## src/rtl/ifetch_unit.sv

```systemverilog
// ifetch_unit: PC owner and fetch stage feeding decode through a 3-entry buffer,
// hiding the instruction memory's one-cycle read latency.
module ifetch_unit #(
    parameter logic [31:0] RESET_PC   = 32'h0000_0000,
    parameter int          IMEM_DEPTH = 64,
    parameter int          BUF_DEPTH  = 3
) (
    input  logic        clk,
    input  logic        reset,
    input  logic        fetch_en,
    input  logic        redirect_valid,
    input  logic [31:0] redirect_pc,
    output logic [31:0] imem_addr,
    input  logic [31:0] imem_instr,
    output logic        id_valid,
    input  logic        id_ready,
    output logic [31:0] id_instr,
    output logic [31:0] id_pc,
    output logic        fetch_fault
);
    typedef enum logic [1:0] {IDLE, RUN, FAULT} state_t;

    state_t      state_q, state_d;
    logic [31:0] pc_q, pc_d, pending_pc_q, pending_pc_d;
    logic        pending_q, pending_d;
    logic [31:0] buf_pc_q [BUF_DEPTH];
    logic [31:0] buf_pc_d [BUF_DEPTH];
    logic [31:0] buf_instr_q [BUF_DEPTH];
    logic [31:0] buf_instr_d [BUF_DEPTH];
    logic [1:0]  wr_ptr_q, wr_ptr_d, rd_ptr_q, rd_ptr_d, count_q, count_d;
    logic [31:0] hold_pc_q, hold_pc_d, hold_instr_q, hold_instr_d;
    logic        issue, push, pop;

    function automatic logic bad_pc(input logic [31:0] a);
        return (a[1:0] != 2'b00) || ({2'b00, a[31:2]} >= 32'(IMEM_DEPTH));
    endfunction

    function automatic logic [1:0] inc(input logic [1:0] p);
        return (p == 2'(BUF_DEPTH - 1)) ? 2'd0 : p + 2'd1;
    endfunction

    assign imem_addr   = {2'b00, pc_q[31:2]};
    assign id_valid    = count_q != 2'd0;
    assign fetch_fault = state_q == FAULT;
    // Head is shown while valid; otherwise the last shown pair is held.
    assign id_pc       = id_valid ? buf_pc_q[rd_ptr_q] : hold_pc_q;
    assign id_instr    = id_valid ? buf_instr_q[rd_ptr_q] : hold_instr_q;

    always_comb begin
        // Counting the in-flight read keeps its response from ever hitting a full buffer.
        issue = (state_q == RUN) && fetch_en && !redirect_valid && !bad_pc(pc_q) &&
                ((3'(count_q) + 3'(pending_q)) < 3'(BUF_DEPTH));
        push = pending_q && !redirect_valid;
        pop = id_valid && id_ready && !redirect_valid;
        pc_d = redirect_valid ? redirect_pc : issue ? pc_q + 32'd4 : pc_q;
        pending_d = issue;
        pending_pc_d = issue ? pc_q : pending_pc_q;
        buf_pc_d = buf_pc_q;
        buf_instr_d = buf_instr_q;
        if (push) begin
            buf_pc_d[wr_ptr_q] = pending_pc_q;
            buf_instr_d[wr_ptr_q] = imem_instr;
        end
        wr_ptr_d = redirect_valid ? 2'd0 : push ? inc(wr_ptr_q) : wr_ptr_q;
        rd_ptr_d = redirect_valid ? 2'd0 : pop ? inc(rd_ptr_q) : rd_ptr_q;
        count_d = redirect_valid ? 2'd0 : count_q + 2'(push) - 2'(pop);
        hold_pc_d = id_pc;
        hold_instr_d = id_instr;
        state_d = state_q;
        if (redirect_valid)
            state_d = bad_pc(redirect_pc) ? FAULT : (state_q == IDLE && !fetch_en) ? IDLE : RUN;
        else if (state_q == IDLE)
            state_d = fetch_en ? RUN : IDLE;
        else if (state_q == RUN && bad_pc(pc_q))
            state_d = FAULT;
    end

    always_ff @(posedge clk) begin
        if (reset) begin
            state_q <= IDLE;
            pc_q <= RESET_PC;
            pending_q <= 1'b0;
            pending_pc_q <= '0;
            buf_pc_q <= '{default: '0};
            buf_instr_q <= '{default: '0};
            wr_ptr_q <= '0;
            rd_ptr_q <= '0;
            count_q <= '0;
            hold_pc_q <= '0;
            hold_instr_q <= '0;
        end else begin
            state_q <= state_d;
            pc_q <= pc_d;
            pending_q <= pending_d;
            pending_pc_q <= pending_pc_d;
            buf_pc_q <= buf_pc_d;
            buf_instr_q <= buf_instr_d;
            wr_ptr_q <= wr_ptr_d;
            rd_ptr_q <= rd_ptr_d;
            count_q <= count_d;
            hold_pc_q <= hold_pc_d;
            hold_instr_q <= hold_instr_d;
        end
    end
endmodule

```

## config.mk

```make
export PLATFORM = ihp-sg13g2
export DESIGN_NAME = ifetch_unit
export DESIGN_NICKNAME = d
export VERILOG_FILES = /design/src/rtl/ifetch_unit.sv
export SDC_FILE = /design/constraint.sdc
export NUM_CORES = 1
export LEC_CHECK = 0
export BUFFER_PORTS_ARGS = -buffer_cell sg13g2_buf_4
export CAP_MARGIN = 30
export CORE_ASPECT_RATIO = 1.1
export CORE_MARGIN = 22
export CORE_UTILIZATION = 55
export DETAILED_ROUTE_END_ITERATION = 10
export GPL_ROUTABILITY_DRIVEN = 0
export PLACE_DENSITY = 0.78
export SYNTH_ARGS = -nofsm -noshare
export SYNTH_HDL_FRONTEND = slang
export SYNTH_SLANG_ARGS = --single-unit
```

## constraint.sdc

```tcl
create_clock -name clk -period 1.5 [get_ports clk]
set_input_delay 0.15 -clock clk [delete_from_list [all_inputs] [get_ports clk]]
set_output_delay 0.15 -clock clk [all_outputs]
set_load 0.005 [all_outputs]
```

## ihp-sg13g2_excerpts/config.mk

```make
# From ihp-sg13g2/config.mk (excerpt)
# The design's config.mk overrides what is set with ?=.
export DONT_USE_CELLS += \
sg13g2_lgcp_1 \
sg13g2_sighold \
sg13g2_slgcp_1 \
sg13g2_dfrbp_2
export IO_PLACER_V ?= Metal2
export IO_PLACER_H ?= Metal3
export CORE_MARGIN ?= 17.5
export PLACE_DENSITY ?= 0.65
export MIN_ROUTING_LAYER    ?= Metal2
export MAX_ROUTING_LAYER    ?= Metal5
```

## ihp-sg13g2_excerpts/tech.lef

```lef
# From ihp-sg13g2/lef/sg13g2_tech.lef (excerpt)
LAYER Metal1
  TYPE ROUTING ;
  DIRECTION HORIZONTAL ;
  PITCH 0.42 ;
  WIDTH 0.16 ;
END Metal1
LAYER Metal2
  TYPE ROUTING ;
  DIRECTION VERTICAL ;
  PITCH 0.48 ;
  WIDTH 0.20 ;
END Metal2
LAYER Metal3
  TYPE ROUTING ;
  DIRECTION HORIZONTAL ;
  PITCH 0.42 ;
  WIDTH 0.20 ;
END Metal3
LAYER Metal4
  TYPE ROUTING ;
  DIRECTION VERTICAL ;
  PITCH 0.48 ;
  WIDTH 0.20 ;
END Metal4
LAYER Metal5
  TYPE ROUTING ;
  DIRECTION HORIZONTAL ;
  PITCH 0.42 ;
  WIDTH 0.20 ;
END Metal5
# From ihp-sg13g2/lef/sg13g2_stdcell.lef (excerpt)
SITE CoreSite
  CLASS CORE ;
  SIZE 0.48 BY 3.78 ;
END CoreSite
```

## ihp-sg13g2_excerpts/setRC.tcl

```tcl
# From ihp-sg13g2/setRC.tcl (excerpt)
# Resistance in kohm and capacitance in pF, per um of wire. Final timing uses extracted values instead.
set_layer_rc -layer Metal2 -resistance 2.53519E-03 -capacitance 1.69121E-04
set_layer_rc -layer Metal3 -resistance 1.54329E-03 -capacitance 1.82832E-04
set_layer_rc -layer Metal4 -resistance 6.31424E-04 -capacitance 1.66454E-04
set_layer_rc -layer Metal5 -resistance 6.84051E-04 -capacitance 8.57431E-05
set_wire_rc -signal -resistance 2.07259E-03 -capacitance 1.73072E-04
set_wire_rc -clock -resistance 2.48603E-03 -capacitance 1.44812E-04
```

## ihp-sg13g2_excerpts/cells.lib

```liberty
/* Excerpt of the cell library that the flow read, with its values unchanged. Cells: for some kinds
   of gate, the type with the most total area after synthesis. It also covers part of the worst
   setup path after layout. Delay tables are given for some arcs of that path. Further tables are
   examples, with their first few index points only. Everything else is left out. */
/* ihp-sg13g2/lib/sg13g2_stdcell_typ_1p20V_25C.lib */
library (sg13g2_stdcell_typ_1p20V_25C) {
  delay_model : table_lookup;
  capacitive_load_unit (1,pf);
  leakage_power_unit : "1pW";
  time_unit : "1ns";
  voltage_unit : "1V";
  input_threshold_pct_fall : 50;
  input_threshold_pct_rise : 50;
  nom_temperature : 25;
  nom_voltage : 1.2;
  output_threshold_pct_fall : 50;
  output_threshold_pct_rise : 50;
  slew_lower_threshold_pct_fall : 20;
  slew_lower_threshold_pct_rise : 20;
  slew_upper_threshold_pct_fall : 80;
  slew_upper_threshold_pct_rise : 80;
  operating_conditions (sg13g2_stdcell_typ_1p20V_25C) {
    process : 1;
    temperature : 25;
    voltage : 1.2;
  }
  lu_table_template (TIMING_DELAY_7x7ds1) {
    variable_1 : input_net_transition;
    variable_2 : total_output_net_capacitance;
  }
  power_lut_template (passive_POWER_7x1ds1) {
    variable_1 : input_transition_time;
  }
  cell (sg13g2_a21oi_1) {
    area : 9.072;
    cell_leakage_power : 114.477;
    pin (Y) {
      direction : "output";
      function : "!((A1*A2)+B1)";
      max_capacitance : 0.3;
    }
    pin (A1) {
      direction : "input";
      capacitance : 0.00301392;
    }
    pin (A2) {
      direction : "input";
      capacitance : 0.00304949;
    }
    pin (B1) {
      direction : "input";
      capacitance : 0.00287829;
    }
  }
  cell (sg13g2_a21oi_2) {
    area : 14.5152;
    pin (Y) {
      direction : "output";
      function : "!((A1*A2)+B1)";
      max_capacitance : 0.6;
      timing () {
        related_pin : "A2";
        timing_sense : negative_unate;
        timing_type : combinational;
        cell_fall (TIMING_DELAY_7x7ds1) {
          index_1 ("0.0186, 0.0966, 0.174, 0.3294, 0.6408, 1.263, 2.5074");
          index_2 ("0.001, 0.0468, 0.078, 0.1296, 0.216, 0.36, 0.6");
          values ( \
            "0.0407251, 0.137925, 0.202065, 0.307787, 0.48467, 0.778815, 1.269", \
            "0.0687005, 0.175312, 0.239961, 0.345859, 0.522582, 0.817359, 1.30722", \
            "0.0866366, 0.20758, 0.274904, 0.381935, 0.558917, 0.853367, 1.34405", \
            "0.11129, 0.26087, 0.336004, 0.449969, 0.630277, 0.925324, 1.41572", \
            "0.144108, 0.344108, 0.436008, 0.566609, 0.763178, 1.06845, 1.56157", \
            "0.187736, 0.467709, 0.587161, 0.751876, 0.984449, 1.32542, 1.84446", \
            "0.247789, 0.635837, 0.80511, 1.02643, 1.32488, 1.7403, 2.3329" \
          );
        }
      }
    }
    pin (A1) {
      direction : "input";
      capacitance : 0.00581304;
    }
    pin (A2) {
      direction : "input";
      capacitance : 0.00608028;
    }
    pin (B1) {
      direction : "input";
      capacitance : 0.00564011;
    }
  }
  cell (sg13g2_buf_1) {
    area : 7.2576;
    cell_leakage_power : 110.317;
    pin (X) {
      direction : "output";
      function : "A";
      max_capacitance : 0.3;
    }
    pin (A) {
      direction : "input";
      capacitance : 0.00226339;
    }
  }
  cell (sg13g2_buf_2) {
    area : 9.072;
    pin (X) {
      direction : "output";
      function : "A";
      max_capacitance : 0.6;
      timing () {
        related_pin : "A";
        timing_sense : positive_unate;
        timing_type : combinational;
        cell_rise (TIMING_DELAY_7x7ds1) {
          index_1 ("0.0186, 0.0966, 0.174, 0.3294, 0.6408, 1.263, 2.5074");
          index_2 ("0.001, 0.0468, 0.078, 0.1296, 0.216, 0.36, 0.6");
          values ( \
            "0.0560683, 0.126202, 0.169967, 0.241918, 0.362315, 0.562233, 0.895548", \
            "0.0935084, 0.164723, 0.20844, 0.280341, 0.400506, 0.601202, 0.934418", \
            "0.117733, 0.190429, 0.234213, 0.306203, 0.42641, 0.626761, 0.960431", \
            "0.152792, 0.229717, 0.272788, 0.344359, 0.46425, 0.664215, 0.997503", \
            "0.200937, 0.287749, 0.330368, 0.401223, 0.520785, 0.719891, 1.05289", \
            "0.26609, 0.368462, 0.411913, 0.48229, 0.601108, 0.800279, 1.13212", \
            "0.354724, 0.48041, 0.528316, 0.600564, 0.719995, 0.917843, 1.24889" \
          );
        }
      }
    }
    pin (A) {
      direction : "input";
      capacitance : 0.00261926;
    }
  }
  cell (sg13g2_dfrbpq_1) {
    area : 48.9888;
    cell_leakage_power : 510.516;
    pin (Q) {
      direction : "output";
      function : "IQ";
      max_capacitance : 0.3;
    }
    pin (CLK) {
      direction : "input";
      capacitance : 0.00276968;
      internal_power () {
        rise_power (passive_POWER_7x1ds1) {
          index_1 ("0.0186, 0.0966, 0.174");
          values ( \
            "0.0110468, 0.0106605, 0.0106869" \
          );
        }
      }
    }
    pin (D) {
      direction : "input";
      capacitance : 0.00141962;
    }
    pin (RESET_B) {
      direction : "input";
      capacitance : 0.00508666;
    }
    ff (IQ,IQN) {
      clear : "RESET_B'";
      clocked_on : "CLK";
      next_state : "D";
    }
  }
  cell (sg13g2_mux2_1) {
    area : 18.144;
    cell_leakage_power : 246.339;
    pin (X) {
      direction : "output";
      function : "(!S*A0)+(S*A1)";
      max_capacitance : 0.3;
    }
    pin (A0) {
      direction : "input";
      capacitance : 0.00278055;
    }
    pin (A1) {
      direction : "input";
      capacitance : 0.00288461;
    }
    pin (S) {
      direction : "input";
      capacitance : 0.00505031;
    }
  }
  cell (sg13g2_nand2_1) {
    area : 7.2576;
    cell_leakage_power : 81.2456;
    pin (Y) {
      direction : "output";
      function : "!(A*B)";
      max_capacitance : 0.3;
    }
    pin (A) {
      direction : "input";
      capacitance : 0.00288593;
    }
    pin (B) {
      direction : "input";
      capacitance : 0.00297812;
    }
  }
}
```

== The excerpt's cells in the synthesized netlist ==
{| class="wikitable"
|+ Cells by type
! cell !! number !! area of all instances (µm²)
|-
| dfrbpq_1 || 329 || 16117.3
|-
| nand2_1 || 447 || 3244.1
|-
| a21oi_1 || 301 || 2730.7
|-
| mux2_1 || 64 || 1161.2
|-
| buf_1 || 155 || 1124.9
|-
| buf_2 || 3 || 27.2
|-
| types not in the excerpt (24) || 338 || 3299.6
|-
| total || 1637 || 27705.1
|}

== Worst setup path after layout, arc by arc ==
Extracted parasitics: loads include the wires, and delays are computed at the effective capacitance, not at the whole load.

* Path type: reg-to-output
* Launch clock arrival: 0.3178 ns

{| class="wikitable"
|+ Arcs
! cell !! pins !! edge in and out !! wire delay to the input (ns) !! input transition (ns) !! output load (pF) !! arc delay (ns)
|-
| dfrbpq_2 || CLK->Q || rise->rise || 0.0000 || 0.0263 || 0.0393 || 0.2310
|-
| buf_8 || A->X || rise->rise || 0.0002 || 0.0898 || 0.0578 || 0.1122
|-
| buf_2 || A->X || rise->rise || 0.0004 || 0.0430 || 0.0269 || 0.1075
|-
| mux2_1 || S->X || rise->fall || 0.0002 || 0.0645 || 0.0071 || 0.1761
|-
| a22oi_1 || B1->Y || fall->rise || 0.0001 || 0.0454 || 0.0106 || 0.1251
|-
| a21oi_2 || A2->Y || rise->fall || 0.0002 || 0.1255 || 0.0141 || 0.1073
|-
| buf_4 || A->X || fall->fall || 0.0002 || 0.0682 || 0.0108 || 0.0930
|}

* Arrival: 1.2715 ns
* Data required time: 1.3500 ns
* Setup slack: 0.0785 ns

==> flow_metrics.py <==
metrics = {
    "timing": {
        "fin_crit_sh_pct": 94.77,
        "slew_headroom_pct": 87.48,
        "timing_worst_slew_pin_value_ns": 0.3139,
        "setup_repair_after_global_routing_missed_its_margin": "true",
        "fin_worst_hold_slack_ns": 0.02311,
        "final.setup_skew_ns": 0.009076,
        "fmax_ghz": 0.7035,
        "setup-tns-final_ns": 0,
        "min_period_ns": 1.421,
        "finalSetupViolations": 0,
        "final-hold-violation-count": 0,
        "drv_fanout": 0,
        "timing.final.max_slew_violations": 0,
        "setup_slack_ns": 0.07851,
    },
    "critical_path": {
        "critical_path_class": "reg2out",
        "critical_path_required_ns": 1.35,
        "cp-end-kind": "output pin",
        "start_kind": "flip-flop",
        "largest_fanout_on_the_critical_path": 8,
        "data_arrival_at_the_endpoint_of_the_critical_path_ns": 1.27,
    },
    "synth": {
        "synth.ff_latch_count": 329,
        "synthesis.yosys.warnings": 1,
        "synth_sequential_area_ratio_pct": 58.17,
        "post-synth-top-count-cell": "sg13g2_nand2_1",
        "yosysUniqueCellTypes": 30,
        "synth.largest_area_cell": "sg13g2_dfrbpq_1",
        "syn-instance-count": 1637,
        "synthesis.area_per_instance_sq_um": 16.93,
        "synth_top_area_share_pct": 58.17,
        "synth.top_cells.by_area": "sg13g2_dfrbpq_1 (58%), sg13g2_nand2_1 (12%), sg13g2_a21oi_1 (9.9%), sg13g2_mux2_1 (4.2%), sg13g2_buf_1 (4.1%)",
        "synth.top_cells.by_count": "sg13g2_nand2_1 (447), sg13g2_dfrbpq_1 (329), sg13g2_a21oi_1 (301)",
        "dominant_register_cell_in_the_synthesized_netlist": "sg13g2_dfrbpq_1",
        "syn_area_sq_um": 27710,
    },
    "routing": {
        "drt_iter0_markers": 674,
        "detail_route.vias_per_cell": 5.489,
        "first_pass_iters": 4,
        "top_layer_used": "Metal5",
        "detail_route.wl_per_cell_um": 25.01,
        "metal3RoutedLength_um": 24080,
        "drc": 0,
        "ant_nets": 0,
        "routed-via-count": 12580,
        "routedLengthmetal2_um": 31730,
        "detailroute.wirelength.metal4_um": 1482,
        "totalWireLength_um": 57320,
    },
    "floorplanning": {
        "floorplan.die.width_um": 258.0,
        "num_rows": 62,
        "die_area_sq_um": 72090,
        "core_region_area_sq_um": 50060,
        "die_ht_um": 279.4,
        "boundaryPins": 167,
        "initial_core_util_pct": 55.35,
        "tap_cells": 0,
    },
    "hold_path": {
        "min-delay-path-class": "in2reg",
    },
    "grt": {
        "grt_pass1_wl_um": 88370,
        "grt.total_usage_pct": 10.35,
        "first_global_vias": 12880,
        "globalRouteOverflowTotal": 0,
        "antenna_violations_before_repair": 0,
        "grt_start_max_net_pins": 9,
    },
    "clocking": {
        "clock_tree.buffer_depth": 3,
        "clock_sink_count": 329,
        "cts.root.buffer_cell": "sg13g2_buf_8",
        "tritoncts": "built",
        "tritoncts.num_buffers": 51,
        "worstSkewPairLatency_ns": 0.32,
        "clk_pin_slew_worst_paths_ns": 0.03,
        "htree_depth": 3,
    },
    "pwr": {
        "total_power_uw": 20310,
        "power_density_nw_per_um2": 554.8,
        "total_leakage_power_uw": 1.103,
        "vdd_ir_drop_max_mv": 14.63,
    },
    "layout": {
        "final.fill_count": 2159,
        "fraction_of_final_layout_cells_with_drive_strength_greater_than_1_pct": 14.92,
        "post_layout_nets": 2355,
        "syn2layout_area_growth_pct": 32.13,
        "fin_cells": 2292,
        "antenna-diode-count": 0,
    },
    "flow_run": {
        "max-cap-violations": 0,
    },
    "status": {
        "outcome": "completed",
    },
    "placement": {
        "place.port_buffers": 164,
        "pre_cts_ws_ns": 0.06471,
        "numPlacedInstances": 2176,
        "hpwl_um": 42680,
    },
}
per-layer routing:
layer	track usage, %	vias up
Metal2	27.10	5640
Metal3	15.45	248
Metal5	0	-
Metal4	0.1464	4
Metal1	-	6688
worst paths after layout:
path                            cells past startpoint              end  slack (ns)            start
worst max-delay path                                6     id_instr[12]        0.08      rd_ptr_q[0]
worst max register to register                      7  pending_pc_q[4]        0.12         pc_q[31]
worst min-delay path                                3   buf_instr_q[6]        0.02    imem_instr[6]
worst min register to register                      2  buf_instr_q[29]        0.30  buf_instr_q[29]
cell families after synthesis:
kind of cell | share of synthesized area [%]
other | 0.05239
and+or+nand+nor | 19.33
buffers and inverters | 5.102
DFF | 58.17
AOI/OAI and AO/OA | 12.94
xor gates and xnor gates | 0.2096
muxes | 4.191
sequential cells by signal (all words and copies together) (netlist names), 32 cells and up:
| register | count |
|---|---|
| buf_pc_q | 96 |
| buf_instr_q | 96 |
| hold_pc_q | 32 |
| pending_pc_q | 32 |
| hold_instr_q | 32 |
| pc_q | 32 |
final cells by class:
| class | count | area [sq um] | area share [%] |
|---|---|---|---|
| Inverter | 10 | 54.43 | 0.1487 |
| Multi-Input combinational cell | 1132 | 10410 | 28.44 |
| Sequential cell | 329 | 16120 | 44.04 |
| Clock buffer | 58 | 2435 | 6.651 |
| Tie cell | 331 | 2402 | 6.562 |
| Clock inverter | 1 | 5.443 | 0.01487 |
| Timing Repair Buffer | 431 | 5180 | 14.15 |
cell usage in the layout (no fill, tap or decap):
master                netlist  layout
sg13g2_nand2b_1             8       8
sg13g2_nor2b_1              5       5
sg13g2_dlygate4sd3_1        0      49
sg13g2_buf_8                3      23
sg13g2_dfrbpq_2             0       2
sg13g2_nor2_2               1       4
sg13g2_nand2_2              1       1
sg13g2_and2_2               0       1
sg13g2_tielo                1       2
sg13g2_nand2_1            447     447
sg13g2_inv_1               10      11
sg13g2_a21oi_1            301     262
sg13g2_o21ai_1              7       7
sg13g2_buf_4                0     181
sg13g2_nor3_1              10      10
sg13g2_and4_1               2       2
sg13g2_nand4_1              5       5
sg13g2_dfrbpq_1           329     327
sg13g2_buf_2                3      36
sg13g2_nor4_1              16      14
sg13g2_nor2_1              73      70
sg13g2_nor4_2               3       5
sg13g2_a21oi_2              0      39
sg13g2_tiehi                1     329
sg13g2_buf_16               3      49
sg13g2_or2_2                0       1
sg13g2_nand3b_1             1       1
sg13g2_a22oi_1             68      68
sg13g2_xnor2_1              4       4
sg13g2_a221oi_1             1       1
sg13g2_nand3_1              5       5
sg13g2_buf_1              155     151
sg13g2_and2_1             106     105
sg13g2_mux2_1              64      64
sg13g2_a21o_1               3       3
metrics by stage:
| step | area [sq um] | utilization [%] |
|---|---|---|
| after floorplan | 30100 | - |
| after global placement | 32780 | 65.49 |
| after detailed placement | 32780 | 65.49 |
| after CTS | 36130 | 72.17 |
| after global routing | 36610 | 73.13 |
| final | 36610 | 73.13 |
power breakdown:
part	internal (uW)	total (uW)	switching [uW]
Sequential	11900	12000	32.4
Combinational	253	592	338
Clock	5160	7750	2590
worst max-delay path, cell delays in order, from the launching register on:
cell and delay, ns:
sg13g2_dfrbpq_2 0.23, sg13g2_buf_8 0.11, sg13g2_buf_2 0.11, sg13g2_mux2_1 0.18, sg13g2_a22oi_1 0.13, sg13g2_a21oi_2 0.11, sg13g2_buf_4 0.09
timing repair:
item                                    4_1_cts  5_1_grt
endpoints found under the setup margin       62       68
gates resized for setup                      40       77
hold endpoints to repair                     74        4
hold buffers                                 46        3
setup buffers                                 1        7
pin swaps                                     1       16
(Power assumes the default switching activity.)
